This design was run with modified .lib files in place of the original ASAP7 PDK's. Gate delays, capacitances and power were changed (see the excerpt below), so these are not the results of the original ASAP7. The PDK's .lef, .gds and wire RC files are unchanged.

**config.mk**
```make
export PLATFORM = asap7
export DESIGN_NAME = duzen_cnt_mod
export DESIGN_NICKNAME = d
export VERILOG_FILES = /design/src/rtl/duzen_cnt_mod.sv
export SDC_FILE = /design/constraint.sdc
export NUM_CORES = 1
export LEC_CHECK = 0
export BUFFER_PORTS_ARGS = -buffer_cell BUFx2_ASAP7_75t_R
export CAP_MARGIN = 20
export CORE_MARGIN = 2.5
export CORE_UTILIZATION = 42
export CORNER = TC
export CTS_BUF_LIST = BUFx2_ASAP7_75t_R BUFx4_ASAP7_75t_R BUFx8_ASAP7_75t_R
export DETAILED_ROUTE_END_ITERATION = 8
export GPL_ROUTABILITY_DRIVEN = 0
export PLACE_DENSITY = 0.67
export SLEW_MARGIN = 10
export SYNTH_ARGS = -nofsm -noshare
export SYNTH_HDL_FRONTEND = slang
export SYNTH_SLANG_ARGS = --single-unit
export TC_NLDM_LIB_FILES = /design/modified/asap7sc7p5t_AO_RVT_TT_nldm_211120.lib /design/modified/asap7sc7p5t_INVBUF_RVT_TT_nldm_220122.lib /design/modified/asap7sc7p5t_OA_RVT_TT_nldm_211120.lib /design/modified/asap7sc7p5t_SIMPLE_RVT_TT_nldm_211120.lib /design/modified/asap7sc7p5t_SEQ_RVT_TT_nldm_220123.lib
```
**constraint.sdc**
```tcl
# times in ps, capacitances in fF
create_clock -name CLK -period 240 [get_ports CLK]
set_input_delay 24 -clock CLK [delete_from_list [all_inputs] [get_ports CLK]]
set_output_delay 24 -clock CLK [all_outputs]
set_load 3 [all_outputs]
```
**src/rtl/duzen_cnt_mod.sv**
```systemverilog
// duzen_cnt_mod: synchronous modulo-N decimal digit counter with up/down,
// clear, clamped parallel load, cascade carry/borrow and 7-segment decoder.
// Optional build macro DUZEN_BLANK_ZERO_EN: when defined, BLANK=1 with Q==0
// drives all segments dark (leading-zero suppression); otherwise BLANK is ignored.
module duzen_cnt_mod #(
   parameter int unsigned MODULO         = 6,
   parameter bit          SEG_ACTIVE_LOW = 1'b1
) (
   input  logic       CLK,
   input  logic       RST_N,
   input  logic       EN,
   input  logic       DOWN,
   input  logic       CLR,
   input  logic       LOAD,
   input  logic [3:0] LD_VAL,
   input  logic       BLANK,
   output logic [3:0] Q,
   output logic       CLK_OUT,
   output logic       ADS,
   output logic       BDS,
   output logic       CDS,
   output logic       DDS,
   output logic       EDS,
   output logic       FDS,
   output logic       GDS
);

   localparam int unsigned CNT_W   = 4;
   localparam int unsigned SEG_W   = 7;
   localparam logic [CNT_W-1:0] MAX_VAL = CNT_W'(MODULO - 1);

   logic [CNT_W-1:0] q_nxt;
   logic [SEG_W-1:0] lit_c;
   logic [SEG_W-1:0] seg_c;
   logic             blank_c;

   // Count register; reset forces the digit to zero regardless of the clock.
   always_ff @(posedge CLK or negedge RST_N) begin
      if (!RST_N) begin
         Q <= '0;
      end else begin
         Q <= q_nxt;
      end
   end

   // Next count: clear beats load beats count; loads above range clamp to the top digit.
   always_comb begin
      q_nxt = Q;
      if (CLR) begin
         q_nxt = '0;
      end else if (LOAD) begin
         q_nxt = (LD_VAL > MAX_VAL) ? MAX_VAL : LD_VAL;
      end else if (EN) begin
         if (DOWN) begin
            q_nxt = (Q == '0) ? MAX_VAL : (Q - CNT_W'(1));
         end else begin
            q_nxt = (Q == MAX_VAL) ? '0 : (Q + CNT_W'(1));
         end
      end
   end

   // Terminal-count strobe so the next stage advances on the same edge as this wrap.
   always_comb begin
      CLK_OUT = 1'b0;
      if (RST_N && EN && !CLR && !LOAD) begin
         CLK_OUT = DOWN ? (Q == '0) : (Q == MAX_VAL);
      end
   end

`ifdef DUZEN_BLANK_ZERO_EN
   assign blank_c = BLANK & (Q == '0);
`else
   logic unused_blank;
   assign unused_blank = BLANK;
   assign blank_c      = 1'b0;
`endif

   // Digit to lit-segment pattern, bit order {a,b,c,d,e,f,g}; codes above 9 stay dark.
   always_comb begin
      lit_c = '0;
      case (Q)
         4'd0:    lit_c = 7'b1111110;
         4'd1:    lit_c = 7'b0110000;
         4'd2:    lit_c = 7'b1101101;
         4'd3:    lit_c = 7'b1111001;
         4'd4:    lit_c = 7'b0110011;
         4'd5:    lit_c = 7'b1011011;
         4'd6:    lit_c = 7'b1011111;
         4'd7:    lit_c = 7'b1110000;
         4'd8:    lit_c = 7'b1111111;
         4'd9:    lit_c = 7'b1111011;
         default: lit_c = '0;
      endcase
      if (blank_c) begin
         lit_c = '0;
      end
   end

   // Apply display polarity (common anode lights on low).
   assign seg_c = SEG_ACTIVE_LOW ? ~lit_c : lit_c;
   assign {ADS, BDS, CDS, DDS, EDS, FDS, GDS} = seg_c;

endmodule
```
**asap7_excerpts/config.mk**
```make
# From asap7/config.mk (excerpt)
# A value set with ?= is a default, which the design's own settings replace.
export DONT_USE_CELLS          = *x1p*_ASAP7* *xp*_ASAP7*
export DONT_USE_CELLS          += SDF* ICG*
export MIN_ROUTING_LAYER       ?= M2
export MIN_CLK_ROUTING_LAYER   ?= M4
export MAX_ROUTING_LAYER       ?= M7
```
**asap7_excerpts/tech.lef**
```lef
# From asap7/lef/asap7_tech_1x_201209.lef (excerpt)
LAYER M1
  TYPE ROUTING ;
  DIRECTION VERTICAL ;
  PITCH 0.036 ;
  WIDTH 0.018 ;
END M1
LAYER M2
  TYPE ROUTING ;
  DIRECTION HORIZONTAL ;
  WIDTH 0.018 ;
  PITCH 0.045 0.036 ;
END M2
LAYER M3
  TYPE ROUTING ;
  DIRECTION VERTICAL ;
  PITCH 0.036 ;
  WIDTH 0.018 ;
END M3
LAYER M4
  TYPE ROUTING ;
  DIRECTION HORIZONTAL ;
  PITCH 0.048 ;
  WIDTH 0.024 ;
END M4
LAYER M5
  TYPE ROUTING ;
  DIRECTION VERTICAL ;
  PITCH 0.048 ;
  WIDTH 0.024 ;
END M5
LAYER M6
  TYPE ROUTING ;
  DIRECTION HORIZONTAL ;
  PITCH 0.064 ;
  WIDTH 0.032 ;
END M6
LAYER M7
  TYPE ROUTING ;
  DIRECTION VERTICAL ;
  PITCH 0.064 ;
  WIDTH 0.032 ;
  TYPE ROUTING ;
  DIRECTION VERTICAL ;
END M7
# From asap7/lef/asap7sc7p5t_28_R_1x_220121a.lef (excerpt)
SITE asap7sc7p5t
  CLASS CORE ;
  SIZE 0.054 BY 0.270 ;
END asap7sc7p5t
```
**asap7_excerpts/setRC.tcl**
```tcl
# From asap7/setRC.tcl (excerpt)
# Resistance in kohm and capacitance in fF, per um of wire. Final timing uses extracted values instead.
set_layer_rc -layer M2 -resistance 4.62311E-02 -capacitance 1.84542E-01
set_layer_rc -layer M3 -resistance 3.63251E-02 -capacitance 1.53955E-01
set_layer_rc -layer M4 -resistance 2.03083E-02 -capacitance 1.89434E-01
set_layer_rc -layer M5 -resistance 1.93005E-02 -capacitance 1.71593E-01
set_layer_rc -layer M6 -resistance 1.18619E-02 -capacitance 1.76146E-01
set_layer_rc -layer M7 -resistance 1.25311E-02 -capacitance 1.47030E-01
set_wire_rc -signal -resistance 3.23151E-02 -capacitance 1.73323E-01
set_wire_rc -clock -resistance 5.13971E-02 -capacitance 1.44549E-01
```
**asap7_excerpts/modified/cells.lib**
```liberty
/* modified .lib: these are not the original PDK's values */
/* Excerpt of the modified library that the flow read. It holds, for a selection of cell families,
   the type with the most instances after synthesis (run 1). Some cells of the worst setup path
   after layout (run 1) are included. Delay tables are given for some arcs of that path, cut to the
   rows and columns near its slews and loads. Where several tables fit an arc's edges, the slowest
   sets its delay; tables that set no delay on this path are left out. Further tables are examples,
   with their first few index points only. Units and nominal conditions, the same in each file, are
   given once. Other cells, attributes and tables are omitted. */
/* /design/modified/asap7sc7p5t_AO_RVT_TT_nldm_211120.lib (modified) */
library (asap7sc7p5t_AO_RVT_TT_nldm_211120) {
  delay_model : table_lookup;
  capacitive_load_unit (1,ff);
  leakage_power_unit : "1pW";
  time_unit : "1ps";
  voltage_unit : "1V";
  input_threshold_pct_fall : 50;
  input_threshold_pct_rise : 50;
  nom_voltage : 0.7;
  output_threshold_pct_fall : 50;
  output_threshold_pct_rise : 50;
  slew_lower_threshold_pct_fall : 10;
  slew_lower_threshold_pct_rise : 10;
  slew_upper_threshold_pct_fall : 90;
  slew_upper_threshold_pct_rise : 90;
  lu_table_template (delay_template_7x7_x1) {
    variable_1 : input_net_transition;
    variable_2 : total_output_net_capacitance;
  }
  power_lut_template (power_template_7x7_x1) {
    variable_1 : input_transition_time;
    variable_2 : total_output_net_capacitance;
  }
  cell (AO21x1_ASAP7_75t_R) {
    area : 0.08748;
    leakage_power () {
      value : 185.639;
    }
    pin (Y) {
      direction : output;
      function : "(A1 * A2) + (B)";
      timing () {
        related_pin : "A2";
        timing_sense : positive_unate;
        timing_type : combinational;
        cell_fall (delay_template_7x7_x1) {
          index_1 ("10, 20");
          index_2 ("0.72, 1.44");
          values ( \
            "19.7113, 22.6408", \
            "22.6384, 25.5599" \
          );
        }
      }
      internal_power () {
        related_pin : "B";
        when : "(!A1 * !A2)";
        rise_power (power_template_7x7_x1) {
          index_1 ("5, 10");
          index_2 ("0.72, 1.44");
          values ( \
            "0.0889434, 0.0925109", \
            "0.0852826, 0.0886486" \
          );
        }
      }
    }
    pin (A1) {
      direction : input;
      capacitance : 0.611627;
    }
    pin (A2) {
      direction : input;
      capacitance : 0.627022;
    }
    pin (B) {
      direction : input;
      capacitance : 0.627811;
    }
  }
  cell (AO21x2_ASAP7_75t_R) {
    area : 0.10206;
    pin (Y) {
      direction : output;
      function : "(A1 * A2) + (B)";
      timing () {
        related_pin : "B";
        timing_sense : positive_unate;
        timing_type : combinational;
        when : "(!A1 * A2)";
        cell_fall (delay_template_7x7_x1) {
          index_1 ("10, 20");
          index_2 ("1.44, 2.88, 5.76");
          values ( \
            "25.8306, 29.209, 34.7889", \
            "28.3137, 31.7154, 37.2977" \
          );
        }
      }
    }
    pin (A1) {
      direction : input;
      capacitance : 0.611973;
    }
    pin (A2) {
      direction : input;
      capacitance : 0.62898;
    }
    pin (B) {
      direction : input;
      capacitance : 0.629691;
    }
  }
  cell (AO221x2_ASAP7_75t_R) {
    area : 0.16038;
    pin (Y) {
      direction : output;
      function : "(A1 * A2) + (B1 * B2) + (C)";
      timing () {
        related_pin : "A2";
        timing_sense : positive_unate;
        timing_type : combinational;
        when : "(A1 * B1 * !B2 * !C)";
        cell_fall (delay_template_7x7_x1) {
          index_1 ("5, 10");
          index_2 ("1.44, 2.88, 5.76");
          values ( \
            "34.884, 38.9132, 45.3506", \
            "36.1653, 40.2045, 46.6108" \
          );
        }
      }
    }
    pin (A1) {
      direction : input;
      capacitance : 0.518485;
    }
    pin (A2) {
      direction : input;
      capacitance : 0.480847;
    }
    pin (B1) {
      direction : input;
      capacitance : 0.569315;
    }
    pin (B2) {
      direction : input;
      capacitance : 0.533188;
    }
    pin (C) {
      direction : input;
      capacitance : 0.529411;
    }
  }
}
/* /design/modified/asap7sc7p5t_INVBUF_RVT_TT_nldm_220122.lib (modified) */
library (asap7sc7p5t_INVBUF_RVT_TT_nldm_211120) {
  lu_table_template (delay_template_7x7_x1) {
    variable_1 : input_net_transition;
    variable_2 : total_output_net_capacitance;
  }
  cell (BUFx2_ASAP7_75t_R) {
    area : 0.0729;
    pin (Y) {
      direction : output;
      function : "A";
      timing () {
        related_pin : "A";
        timing_sense : positive_unate;
        timing_type : combinational;
        cell_fall (delay_template_7x7_x1) {
          index_1 ("5, 10");
          index_2 ("2.88, 5.76");
          values ( \
            "14.4169, 17.9429", \
            "15.5605, 19.087" \
          );
        }
      }
    }
    pin (A) {
      direction : input;
      capacitance : 0.673192;
    }
  }
  cell (BUFx3_ASAP7_75t_R) {
    area : 0.08748;
    leakage_power () {
      value : 243.517;
    }
    pin (Y) {
      direction : output;
      function : "A";
    }
    pin (A) {
      direction : input;
      capacitance : 0.793283;
    }
  }
  cell (BUFx6f_ASAP7_75t_R) {
    area : 0.1458;
    pin (Y) {
      direction : output;
      function : "A";
      timing () {
        related_pin : "A";
        timing_sense : positive_unate;
        timing_type : combinational;
        cell_fall (delay_template_7x7_x1) {
          index_1 ("40, 80");
          index_2 ("11.52, 23.04");
          values ( \
            "22.4457, 26.9752", \
            "28.257, 32.9039" \
          );
        }
      }
    }
    pin (A) {
      direction : input;
      capacitance : 1.51562;
    }
  }
  cell (INVx1_ASAP7_75t_R) {
    area : 0.04374;
    leakage_power () {
      value : 74.1803;
    }
    pin (Y) {
      direction : output;
      function : "!A";
      timing () {
        related_pin : "A";
        timing_sense : negative_unate;
        timing_type : combinational;
        cell_rise (delay_template_7x7_x1) {
          index_1 ("5, 10");
          index_2 ("0.72, 1.44, 2.88");
          values ( \
            "5.94015, 8.46348, 13.3949", \
            "7.48145, 9.98967, 14.8891" \
          );
        }
      }
    }
    pin (A) {
      direction : input;
      capacitance : 0.756312;
    }
  }
}
/* /design/modified/asap7sc7p5t_OA_RVT_TT_nldm_211120.lib (modified) */
library (asap7sc7p5t_OA_RVT_TT_nldm_211120) {
  lu_table_template (delay_template_7x7_x1) {
    variable_1 : input_net_transition;
    variable_2 : total_output_net_capacitance;
  }
  power_lut_template (power_template_7x7_x1) {
    variable_1 : input_transition_time;
    variable_2 : total_output_net_capacitance;
  }
  cell (OA211x2_ASAP7_75t_R) {
    area : 0.11664;
    leakage_power () {
      value : 229.747;
    }
    pin (Y) {
      direction : output;
      function : "(A1 * B * C) + (A2 * B * C)";
      timing () {
        related_pin : "A1";
        timing_sense : positive_unate;
        timing_type : combinational;
        cell_rise (delay_template_7x7_x1) {
          index_1 ("5, 10, 20");
          index_2 ("1.44, 2.88");
          values ( \
            "24.2258, 28.0812", \
            "25.5233, 29.3835", \
            "28.3735, 32.2198" \
          );
        }
      }
      internal_power () {
        related_pin : "C";
        when : "(!A1 * A2 * B)";
        rise_power (power_template_7x7_x1) {
          index_1 ("5, 10");
          index_2 ("1.44, 2.88");
          values ( \
            "0.135014, 0.139449", \
            "0.1336, 0.138134" \
          );
        }
      }
    }
    pin (A1) {
      direction : input;
      capacitance : 0.619877;
    }
    pin (A2) {
      direction : input;
      capacitance : 0.656473;
    }
    pin (B) {
      direction : input;
      capacitance : 0.500141;
    }
    pin (C) {
      direction : input;
      capacitance : 0.513657;
    }
  }
}
/* /design/modified/asap7sc7p5t_SIMPLE_RVT_TT_nldm_211120.lib (modified) */
library (asap7sc7p5t_SIMPLE_RVT_TT_nldm_211120) {
  lu_table_template (delay_template_7x7_x1) {
    variable_1 : input_net_transition;
    variable_2 : total_output_net_capacitance;
  }
  cell (AND2x2_ASAP7_75t_R) {
    area : 0.08748;
    leakage_power () {
      value : 313.053;
    }
    pin (Y) {
      direction : output;
      function : "(A * B)";
      timing () {
        related_pin : "A";
        timing_sense : positive_unate;
        timing_type : combinational;
        cell_rise (delay_template_7x7_x1) {
          index_1 ("5, 10");
          index_2 ("1.44, 2.88");
          values ( \
            "18.4443, 21.8454", \
            "19.594, 22.9849" \
          );
        }
      }
    }
    pin (A) {
      direction : input;
      capacitance : 0.449493;
    }
    pin (B) {
      direction : input;
      capacitance : 0.489479;
    }
  }
  cell (NAND2x1_ASAP7_75t_R) {
    area : 0.08748;
    leakage_power () {
      value : 129.554;
    }
    pin (Y) {
      direction : output;
      function : "(!A) + (!B)";
      timing () {
        related_pin : "A";
        timing_sense : negative_unate;
        timing_type : combinational;
        cell_rise (delay_template_7x7_x1) {
          index_1 ("5, 10");
          index_2 ("0.72, 1.44");
          values ( \
            "10.9997, 14.1418", \
            "12.818, 16.0632" \
          );
        }
      }
    }
    pin (A) {
      direction : input;
      capacitance : 1.00999;
    }
    pin (B) {
      direction : input;
      capacitance : 1.01014;
    }
  }
  cell (NOR2x1_ASAP7_75t_R) {
    area : 0.08748;
    leakage_power () {
      value : 170.691;
    }
    pin (Y) {
      direction : output;
      function : "(!A * !B)";
      timing () {
        related_pin : "A";
        timing_sense : negative_unate;
        timing_type : combinational;
        cell_rise (delay_template_7x7_x1) {
          index_1 ("5, 10");
          index_2 ("0.72, 1.44");
          values ( \
            "7.02708, 9.15136", \
            "8.16553, 10.3066" \
          );
        }
      }
    }
    pin (A) {
      direction : input;
      capacitance : 1.31178;
    }
    pin (B) {
      direction : input;
      capacitance : 1.33251;
    }
  }
  cell (OR3x1_ASAP7_75t_R) {
    area : 0.08748;
    leakage_power () {
      value : 205.476;
    }
    pin (Y) {
      direction : output;
      function : "(A) + (B) + (C)";
      timing () {
        related_pin : "A";
        timing_sense : positive_unate;
        timing_type : combinational;
        cell_rise (delay_template_7x7_x1) {
          index_1 ("5, 10");
          index_2 ("0.72, 1.44");
          values ( \
            "11.5751, 14.2375", \
            "13.0329, 15.6904" \
          );
        }
      }
    }
    pin (A) {
      direction : input;
      capacitance : 0.680235;
    }
    pin (B) {
      direction : input;
      capacitance : 0.636021;
    }
    pin (C) {
      direction : input;
      capacitance : 0.63635;
    }
  }
  cell (TIEHIx1_ASAP7_75t_R) {
    area : 0.04374;
    leakage_power () {
      value : 0.89437;
    }
    pin (H) {
      direction : output;
      function : "1";
    }
  }
  cell (XNOR2x2_ASAP7_75t_R) {
    area : 0.16038;
    leakage_power () {
      value : 253.095;
    }
    pin (Y) {
      direction : output;
      function : "(A * B) + (!A * !B)";
      timing () {
        related_pin : "A";
        timing_sense : positive_unate;
        timing_type : combinational;
        when : "B";
        cell_rise (delay_template_7x7_x1) {
          index_1 ("5, 10, 20");
          index_2 ("1.44, 2.88, 5.76");
          values ( \
            "26.1426, 30.5545, 38.1312", \
            "27.521, 31.9323, 39.5105", \
            "30.2048, 34.6016, 42.1516" \
          );
        }
      }
    }
    pin (A) {
      direction : input;
      capacitance : 0.87539;
    }
    pin (B) {
      direction : input;
      capacitance : 0.846313;
    }
  }
}
/* /design/modified/asap7sc7p5t_SEQ_RVT_TT_nldm_220123.lib (modified) */
library (asap7sc7p5t_SEQ_RVT_TT_nldm_220123) {
  lu_table_template (delay_template_7x7) {
    variable_1 : input_net_transition;
    variable_2 : total_output_net_capacitance;
  }
  power_lut_template (passive_power_template_7x1) {
    variable_1 : input_transition_time;
  }
  cell (DFFASRHQNx1_ASAP7_75t_R) {
    area : 0.37908;
    leakage_power () {
      value : 626.164;
    }
    pin (QN) {
      direction : output;
      function : "IQN";
      timing () {
        related_pin : "CLK";
        timing_sense : non_unate;
        timing_type : rising_edge;
        cell_fall (delay_template_7x7) {
          index_1 ("5, 10");
          index_2 ("2.88, 5.76, 11.52");
          values ( \
            "57.1337, 68.5485, 86.921", \
            "58.6036, 70.0183, 88.3949" \
          );
        }
      }
    }
    pin (CLK) {
      direction : input;
      capacitance : 0.453641;
      internal_power () {
        when : "(!D * !RESETN * !SETN * !QN)";
        rise_power (passive_power_template_7x1) {
          index_1 ("5, 10, 20");
          values ( \
            "0.269684, 0.266749, 0.26182" \
          );
        }
      }
    }
    pin (D) {
      direction : input;
      capacitance : 0.550445;
    }
    pin (RESETN) {
      direction : input;
      capacitance : 0.724994;
    }
    pin (SETN) {
      direction : input;
      capacitance : 1.05786;
    }
    ff (IQN,IQNN) {
      clear : "!SETN";
      clocked_on : "CLK";
      next_state : "!D";
      preset : "!RESETN";
    }
  }
}
```
The following results are with the modified .lib, not the original.
### Yosys cells after proc, flatten, opt, wreduce, memory -nomap -nowiden

Memories as Yosys holds them, arrays and structs flattened.
Index checks and enable logic that the tools add are counted.

* $add $sub $neg: 2
* multiply operators: 0
* divide/modulo/power cells: 0
* $lt $le $gt $ge: 1
* eq/ne operators: 1
* shifts and indexed selects: 0
* mux-type cells: 9
* bitwise gates (word level): 1
* reductions and logical operators: 7

Operators by type and width (count)
* $mux 4: 7
* $not 7->7: 1
* $add 4x1->4 const B: 1
* $eq 4x3->1 const B: 1
* $gt 4x3->1 const B: 1
* $logic_not 4->1: 1
* $sub 4x1->4 const B: 1
* $logic_and 1x1->1: 3
* $reduce_bool 3->1: 1
* $logic_not 1->1: 2
* $mux 1: 2

* register bits after elaboration: 4
* latch bits: 0
* bits in writable memories: 0
* memory bits (read-only): 112
* input bits: 11
* output and inout port bits: 12
* word-level logic and storage cells: 23
* memories kept: 1

Memories
* (no name shown): depth 16, width 7, rd ports 1, clocked after memory_dff 0, wr ports 0, RTL line 81 `case (Q)`

### Depth between registers and ports, before layout

Gate-level depths: netlist (run 1).

* depth in word-level cells: 6
* mapped depth: 6
* mapped depth without buffers: 5

### Worst setup path before layout (run 1)

OpenSTA, ideal clock, no wires.

* path type: reg2out
* start point: register Q[0]
* end point: output CLK_OUT
* data arrival time: 174.7 ps
* data required time: 216.0 ps
* slack: 41.3 ps
* cell stages (with the launch flop): 5
* cells stage by stage: DFFASRHQNx1 BUFx3 OR3x1 OAI21x1 AND5x1

* cells in the longest elaborated chain, start to end: 3
* elaborated cells on any way between the ends: 4
* those cells by class: eq/ne: 1; mux: 2; reduce/logical: 1

RTL lines
* start: declaration: RTL line 17 `output logic [3:0] Q,`
* start signal: assignment: RTL line 42 `Q <= q_nxt;`
* $eq 4x3->1 / $logic_not 4->1 (equally long branches): RTL line 66 `CLK_OUT = DOWN ? (Q == '0) : (Q == MAX_VAL);`
* $mux 1 (*): RTL line 66
* $mux 1 (*): RTL line 65 `if (RST_N && EN && !CLR && !LOAD) begin`
* end: declaration: RTL line 18 `output logic CLK_OUT,`

Mark *: on every way between the ends. The rest lies on a longest branch, timed or not.

### Final worst setup path (run 1)

* start point: register Q[1]
* end point: output DDS

* cells in the longest elaborated chain, start to end: 2

RTL lines
* $mem_v2 16x7
* $not 7->7: RTL line 100 `assign seg_c = SEG_ACTIVE_LOW ? ~lit_c : lit_c;`
* end: declaration: RTL line 22 `output logic DDS,`

No other way between the ends.

### Cells and area after synthesis (run 1), for the excerpt's cell types

Instances and area
* AO21x1: count 11, area 0.962 µm²
* INVx1: count 7, area 0.306 µm²
* OA211x2: count 5, area 0.583 µm²
* DFFASRHQNx1: count 4, area 1.516 µm²
* AND2x2: count 4, area 0.350 µm²
* OR3x1: count 4, area 0.350 µm²
* NOR2x1: count 3, area 0.262 µm²
* XNOR2x2: count 2, area 0.321 µm²
* BUFx3: count 2, area 0.175 µm²
* NAND2x1: count 2, area 0.175 µm²
* AO221x2: count 1, area 0.160 µm²
* AO21x2: count 1, area 0.102 µm²
* BUFx2: count 1, area 0.073 µm²
* TIEHIx1: count 1, area 0.044 µm²
* types not in the excerpt (16): count 24, area 2.829 µm²
* total: count 72, area 8.209 µm²

### Slew, load and delay along the final worst setup path (run 1)

With extracted wires. A load is pins plus wire; the timer also models wire resistance, so a delay can differ from the table's value at that load.

* path type: reg2out
* clock arrival at the launching flip-flop: 22.7 ps

Arcs
* DFFASRHQNx1: pins CLK->QN, edge in and out rise->fall, wire delay to the input 0.0 ps, slew at the input 6.3 ps, fanout 4, output load 4.81 fF, cell delay 65.0 ps
* BUFx6f: pins A->Y, edge in and out fall->fall, wire delay to the input 0.3 ps, slew at the input 45.4 ps, fanout 12, output load 12.23 fF, cell delay 22.7 ps
* AO21x1: pins A2->Y, edge in and out fall->fall, wire delay to the input 1.1 ps, slew at the input 14.6 ps, fanout 1, output load 0.59 fF, cell delay 20.5 ps
* AO221x2: pins A2->Y, edge in and out fall->fall, wire delay to the input 0.0 ps, slew at the input 9.0 ps, fanout 2, output load 1.44 fF, cell delay 35.9 ps
* AO21x2: pins B->Y, edge in and out fall->fall, wire delay to the input 0.1 ps, slew at the input 13.9 ps, fanout 1, output load 0.69 fF, cell delay 25.0 ps
* BUFx2: pins A->Y, edge in and out fall->fall, wire delay to the input 0.0 ps, slew at the input 8.5 ps, fanout 1, output load 3.20 fF, cell delay 15.4 ps

* data arrival time: 209.2 ps
* data required time: 216.0 ps
* slack: 6.8 ps

The following results are with the modified .lib, not the original.
==> flow_summary.yaml, run 1 <==
setup_path:
  cp_max_fo: 12
  r2r_start: "Q[1]$_DFFE_PN0P_"
  cp-end-kind: "primary output"
  crit_path_start_kind: "flip-flop"
  crit_start: "Q[1]$_DFFE_PN0P_"
  worstSetupPathType: "reg2out"
  crit_arrival_ps: 209
  cp_data_required_time_ps: 216
floorplanning:
  start_util_pct: 46.3
  core_area_sq_um: 17.7
  die_area_sq_um: 88.7
  num_rows: 15
  io_pins: 23
  die_h_microns: 9.42
  die_width_microns: 9.42
clock_network:
  clkTransAtPathRegs_ps: 6
  cts-root-buf: "BUFx2"
  clk_path_buf_depth: 2
  numCtsBuffers: 3
  cts_sinks: 4
  clk_latency_ps: 23
  h-tree-depth: 1
  cts_tree: "done"
  post-cts-setup-buffer-count: 0
detailed_routing:
  drtPass1Iterations: 2
  drtIter0Drc: 11
  viasPerCell: 5.66
  antenna_left: 0
  routed_wl_microns: 197
  vias: 736
  drc: 0
  avgRoutedWirePerCell_microns: 1.52
synth:
  synthTopCellsByCount: "11 x AO21x1, 7 x INVx1, 5 x OA211x2"
  syn_inst: 72
  synth_top_cell_by_area: "DFFASRHQNx1"
  synth-adder-area-share_pct: 0
  synth_comb_area_leader: "compound AO/OA/AOI/OAI gates"
  synth_area_leaders: "DFFASRHQNx1 18%, AO21x1 12%, OA211x2 7.1%"
  synth_top_area_share_pct: 18.5
  syn_avg_cell_area_sq_um: 0.114
  ys_seq_elements: 4
  yosysMostFrequentCell: "AO21x1"
  synth_ff_type: "DFFASRHQNx1"
  ys_seq_area_share_pct: 18.5
  async_flop_share_pct: 100
  synth-compound-area-share_pct: 32.5
  syn-cell-area_sq_um: 8.21
  synth-simple-area-share_pct: 25.4
  synth_xor_area_share_pct: 7.99
  ys_types: 30
  synth_warnings: 1
timing:
  skew_ps: 0.897
  relSlewSlack_pct: 83.5
  finalSetupTns_ps: 0
  fin_crit_ps: 233
  fin_crit_sh_pct: 97.2
  rsz0062_at_grt: "no"
  maxSlewViolCount: 0
  setup_viol_count_final: 0
  tightest_slew_ps: 52.9
  hold_viol_final: 0
  hold_ws_ps: 4.30
  clock.fmax_mhz: 4290
outcome:
  outcome: "finished, final reports clean"
layout:
  register_area_sq_um: 1.52
  drive_gt1_share_pct: 54.0
  top_regs: "Q: 4 flops"
  regMostFlops: "Q"
  area_growth_pct: 33.2
  final_cells: 130
  largest_reg_flops: 4
  nFillCells: 117
  multi_input_comb_area_sq_um: 5.41
  final_nets: 113
  post-route-util_pct: 61.7
  antenna_cells: 0
power:
  max-vdd-ir-drop_v: 0.00186
  p_total_w: 0.0000825
  p_per_area_nw_per_um2: 7540
  leakage_nw: 13.9
placement:
  hpwlAfterDp_microns: 164
  dp.cells: 126
  portBuffers: 21
flow_run:
  maxCapViolCount: 0
grt:
  grt.overflow.total: 0
  grt_pass1_wl_microns: 327
  grt_max_degree: 16
  grt_pass1_vias: 727
  grt.total_usage_pct: 2.82
hold_path:
  min_path_type: "in2async"
## logic make-up after synthesis
family | after synthesis
XOR/XNOR | 4
flip-flops | 4
AND/OR/NAND/NOR | 22
AO/OA/AOI/OAI | 25
buffers and inverters | 16
other | 1
## path summary, 6_finish.rpt
kind	to	slack, ps	cells past startpoint
setup / recovery	DDS	7	5
hold / removal	Q[1]$_DFFE_PN0P_	4	2
setup reg to reg	Q[2]$_DFFE_PN0P_	42	6
hold reg to reg	Q[1]$_DFFE_PN0P_	78	2
max in group asynchronous	Q[0]$_DFFE_PN0P_	223	2
min in group CLK	Q[3]$_DFFE_PN0P_	25	3
## layout make-up
class	instances	area share, %
flip-flops and latches	4	13.9
well taps	30	8.00
clock buffers	3	2.00
repair buffers	26	18.4
inverters	12	6.67
tie cells	4	1.60
multi-input cells	51	49.5
## power breakdown
part           internal (W)  total [W]  switching [W]
clock network    0.00000974  0.0000177     0.00000800
logic             0.0000205  0.0000483      0.0000277
registers         0.0000148  0.0000165     0.00000170
## repair_timing
action                                 CTS  global route
gates resized for setup                  0             0
endpoints found under the hold margin    4             0
hold buffers                             1             0
## layer usage
layer,global-route usage (%),wire (microns),vias up
M6,0,0,0
M1,-,-,299
M5,2.56,26,0
M7,0,0,-
M3,5.34,91,37
M4,0.966,16,17
M2,5.00,63,383
## per-stage QoR
step | setup WS, ps | cell area [sq um]
floorplan | 41.3 | 8.34
global placement | 33.3 | 10.6
detailed placement | 32.5 | 10.6
CTS | 7.38 | 10.9
global route | 2.45 | 10.9
finish | 6.84 | 10.9
## worst max-delay path: stages, from the launching register on
cell         delay, ps
DFFASRHQNx1         65
BUFx6f              23
AO21x1              21
AO221x2             36
AO21x2              25
BUFx2               15
## placed cells by master, fill, tap and decap left out, drive strengths merged, types with 2 or more instances in the layout
master,n
BUF,29
AO21,12
INV,12
OA211,5
DFFASRHQN,4
TIEHI,4
AND2,4
OAI21,4
OR3,4
NOR2,3
XNOR2,3
NAND2,2
OR2,2
OR4,2
AND3,2
(Power assumes the default switching activity.)
==> run 2: changes to the inputs <==
--- a/config.mk
+++ b/config.mk
@@ -7,13 +7,15 @@
 export LEC_CHECK = 0
 export BUFFER_PORTS_ARGS = -buffer_cell BUFx2_ASAP7_75t_R
 export CAP_MARGIN = 20
+export CELL_PAD_IN_SITES_DETAIL_PLACEMENT = 0
+export CELL_PAD_IN_SITES_GLOBAL_PLACEMENT = 2
 export CORE_MARGIN = 2.5
-export CORE_UTILIZATION = 42
+export CORE_UTILIZATION = 32
 export CORNER = TC
 export CTS_BUF_LIST = BUFx2_ASAP7_75t_R BUFx4_ASAP7_75t_R BUFx8_ASAP7_75t_R
 export DETAILED_ROUTE_END_ITERATION = 8
 export GPL_ROUTABILITY_DRIVEN = 0
-export PLACE_DENSITY = 0.67
+export PLACE_DENSITY = 0.83
 export SLEW_MARGIN = 10
 export SYNTH_ARGS = -nofsm -noshare
 export SYNTH_HDL_FRONTEND = slang
==> constraint.sdc (replaced) <==
# times in ps, capacitances in fF
create_clock -name CLK -period 300 [get_ports CLK]
set_input_delay 30 -clock CLK [delete_from_list [all_inputs] [get_ports CLK]]
set_output_delay 30 -clock CLK [all_outputs]
set_load 3 [all_outputs]
The following results are with the modified .lib, not the original.
==> run 2 against run 1 <==
Total power fell by 21%. Global-route usage fell by 0.40 points. Die area rose by 14%. Routed wire length fell by 1.0%. Hold slack improved by 4.8 ps. Non-clock buffer count fell by 1. Sequential power fell by 15%.
==> flow_summary.yaml, run 2 (synthesis results as in run 1) <==
outcome:
  outcome: "finished, final reports clean"
layout:
  register_area_sq_um: 1.52
  largest_reg_flops: 4
  area_growth_pct: 33.6
  antenna_cells: 0
  drive_gt1_share_pct: 53.5
  multi_input_comb_area_sq_um: 5.41
  final_nets: 112
  top_regs: "Q: 4 flops"
  regMostFlops: "Q"
  layout_common_cells: "25 x BUFx2, 11 x AO21x1, 7 x INVx1"
  final_common_cell: "BUFx2"
  nFillCells: 151
timing:
  skew_ps: 0.746
  hold_viol_final: 0
  finalSetupTns_ps: 0
  clock.fmax_mhz: 3950
  maxSlewViolCount: 0
  fin_crit_sh_pct: 84.5
  setup_viol_count_final: 0
  tightest_slew_ps: 95.5
  fin_crit_ps: 253
  relSlewSlack_pct: 70.2
  rsz0062_at_grt: "no"
  finalWorstSetupSlack_ps: 46.6
floorplanning:
  core_area_sq_um: 24.4
  die_area_sq_um: 101
  num_rows: 18
  io_pins: 23
  die_h_microns: 10.1
  start_util_pct: 33.6
  die_width_microns: 10.1
setup_path:
  cp-end-kind: "primary output"
  crit_arrival_ps: 223
  crit_path_start_kind: "flip-flop"
  cp_max_fo: 7
  worstSetupPathType: "reg2out"
  crit_family: "flip-flops"
  cpPeakStageDelay_ps: 86
  cp_data_required_time_ps: 270
  slowest_stage: "DFFASRHQNx1"
  reg2reg_slack_ps: 85
  critPathBufInv: 2
  cp_cell_sequence: "INVx11 -> AO21x1 -> AO221x2 -> AO21x2 -> BUFx2"
detailed_routing:
  avgRoutedWirePerCell_microns: 1.44
  antenna_left: 0
  wl_m2_microns: 72
  drtIter0Drc: 12
  routed_wl_microns: 195
  vias: 690
  wl_m4_microns: 21
  drtPass1Iterations: 2
  wl_m3_microns: 85
  viasPerCell: 5.11
  drc: 0
grt:
  grt_pass1_vias: 693
  grt_pass1_wl_microns: 319
  grt_max_degree: 15
  grt.total_usage_pct: 2.42
  grt.overflow.total: 0
clock_network:
  post-cts-setup-buffer-count: 0
  numCtsBuffers: 3
  cts_sinks: 4
  clkTransAtPathRegs_ps: 6
  cts_tree: "done"
  clk_latency_ps: 23
  h-tree-depth: 1
  clk_path_buf_depth: 2
  cts-root-buf: "BUFx2"
flow_run:
  maxCapViolCount: 0
placement:
  place_ws_ps: 70.3
  portBuffers: 21
  hpwlAfterDp_microns: 168
hold_path:
  min_path_type: "in2async"
power:
  leakage_nw: 13.5
  max-vdd-ir-drop_v: 0.00167
  p_per_area_nw_per_um2: 5940
## run 2: final timing paths
| check | endpoint | from | cells after the start |
|---|---|---|---|
| max | DDS | Q[3]$_DFFE_PN0P_ | 5 |
| min | Q[3]$_DFFE_PN0P_ | RST_N | 2 |
| max reg2reg | Q[2]$_DFFE_PN0P_ | Q[1]$_DFFE_PN0P_ | 6 |
| min reg2reg | Q[1]$_DFFE_PN0P_ | Q[1]$_DFFE_PN0P_ | 2 |
| max in group asynchronous | Q[1]$_DFFE_PN0P_ | RST_N | 2 |
| min in group CLK | Q[3]$_DFFE_PN0P_ | CLR | 3 |
## run 2: metal layers
metal | vias to the layer above | track usage, % | part of all wire [%]
M1 | 297 | - | -
M2 | 351 | 4.65 | 37
M3 | 30 | 4.40 | 44
M4 | 12 | 1.48 | 11
M5 | 0 | 1.42 | 7.7
M6 | 0 | 0 | 0
M7 | - | 0 | 0
## run 2: power by group
part           internal [W]  switching (W)  leakage [nW]   total, W
Clock            0.00000779     0.00000646         0.244  0.0000142
Sequential        0.0000118     0.00000220          1.34  0.0000140
Combinational     0.0000159      0.0000210          11.9  0.0000369
Total             0.0000355      0.0000297          13.5  0.0000652
## run 2: final cells by class
cell class	count	area share [%]
Clock buffer	3	1.99
Multi-Input combinational cell	51	49.3
Sequential cell	4	13.8
Tap cell	36	9.57
Tie cell	4	1.60
Timing Repair Buffer	25	17.0
Inverter	12	6.65
## run 2: worst register-to-register path: cells and delay by family (launching register included)
kind | cells | stage delay [ps]
DFF | 1 | 74
AOI/OAI and AO/OA | 3 | 74
and+or+nand+nor | 1 | 15
buffers and inverters | 2 | 37
## run 2: what timing repair did
| action | 4_1_cts | 5_1_grt |
|---|---|---|
| hold endpoints to repair | 4 | 0 |
| hold buffers | 1 | 0 |
| setup endpoints to repair | 0 | 0 |
| resized for setup | 0 | 0 |
## run 2: metrics by stage
step                      total power, W  std cells  hold slack [ps]  cell area (sq um)  util [%]
after floorplan                0.0000412         75             12.0               8.34         -
after global placement         0.0000515        131             23.4               10.7      43.7
after detailed placement       0.0000515        131             23.4               10.7      43.7
after CTS                      0.0000660        135             9.14               11.0      44.9
after global routing           0.0000690        135             8.60               11.0      44.9
final                          0.0000652        135             9.12               11.0      44.9
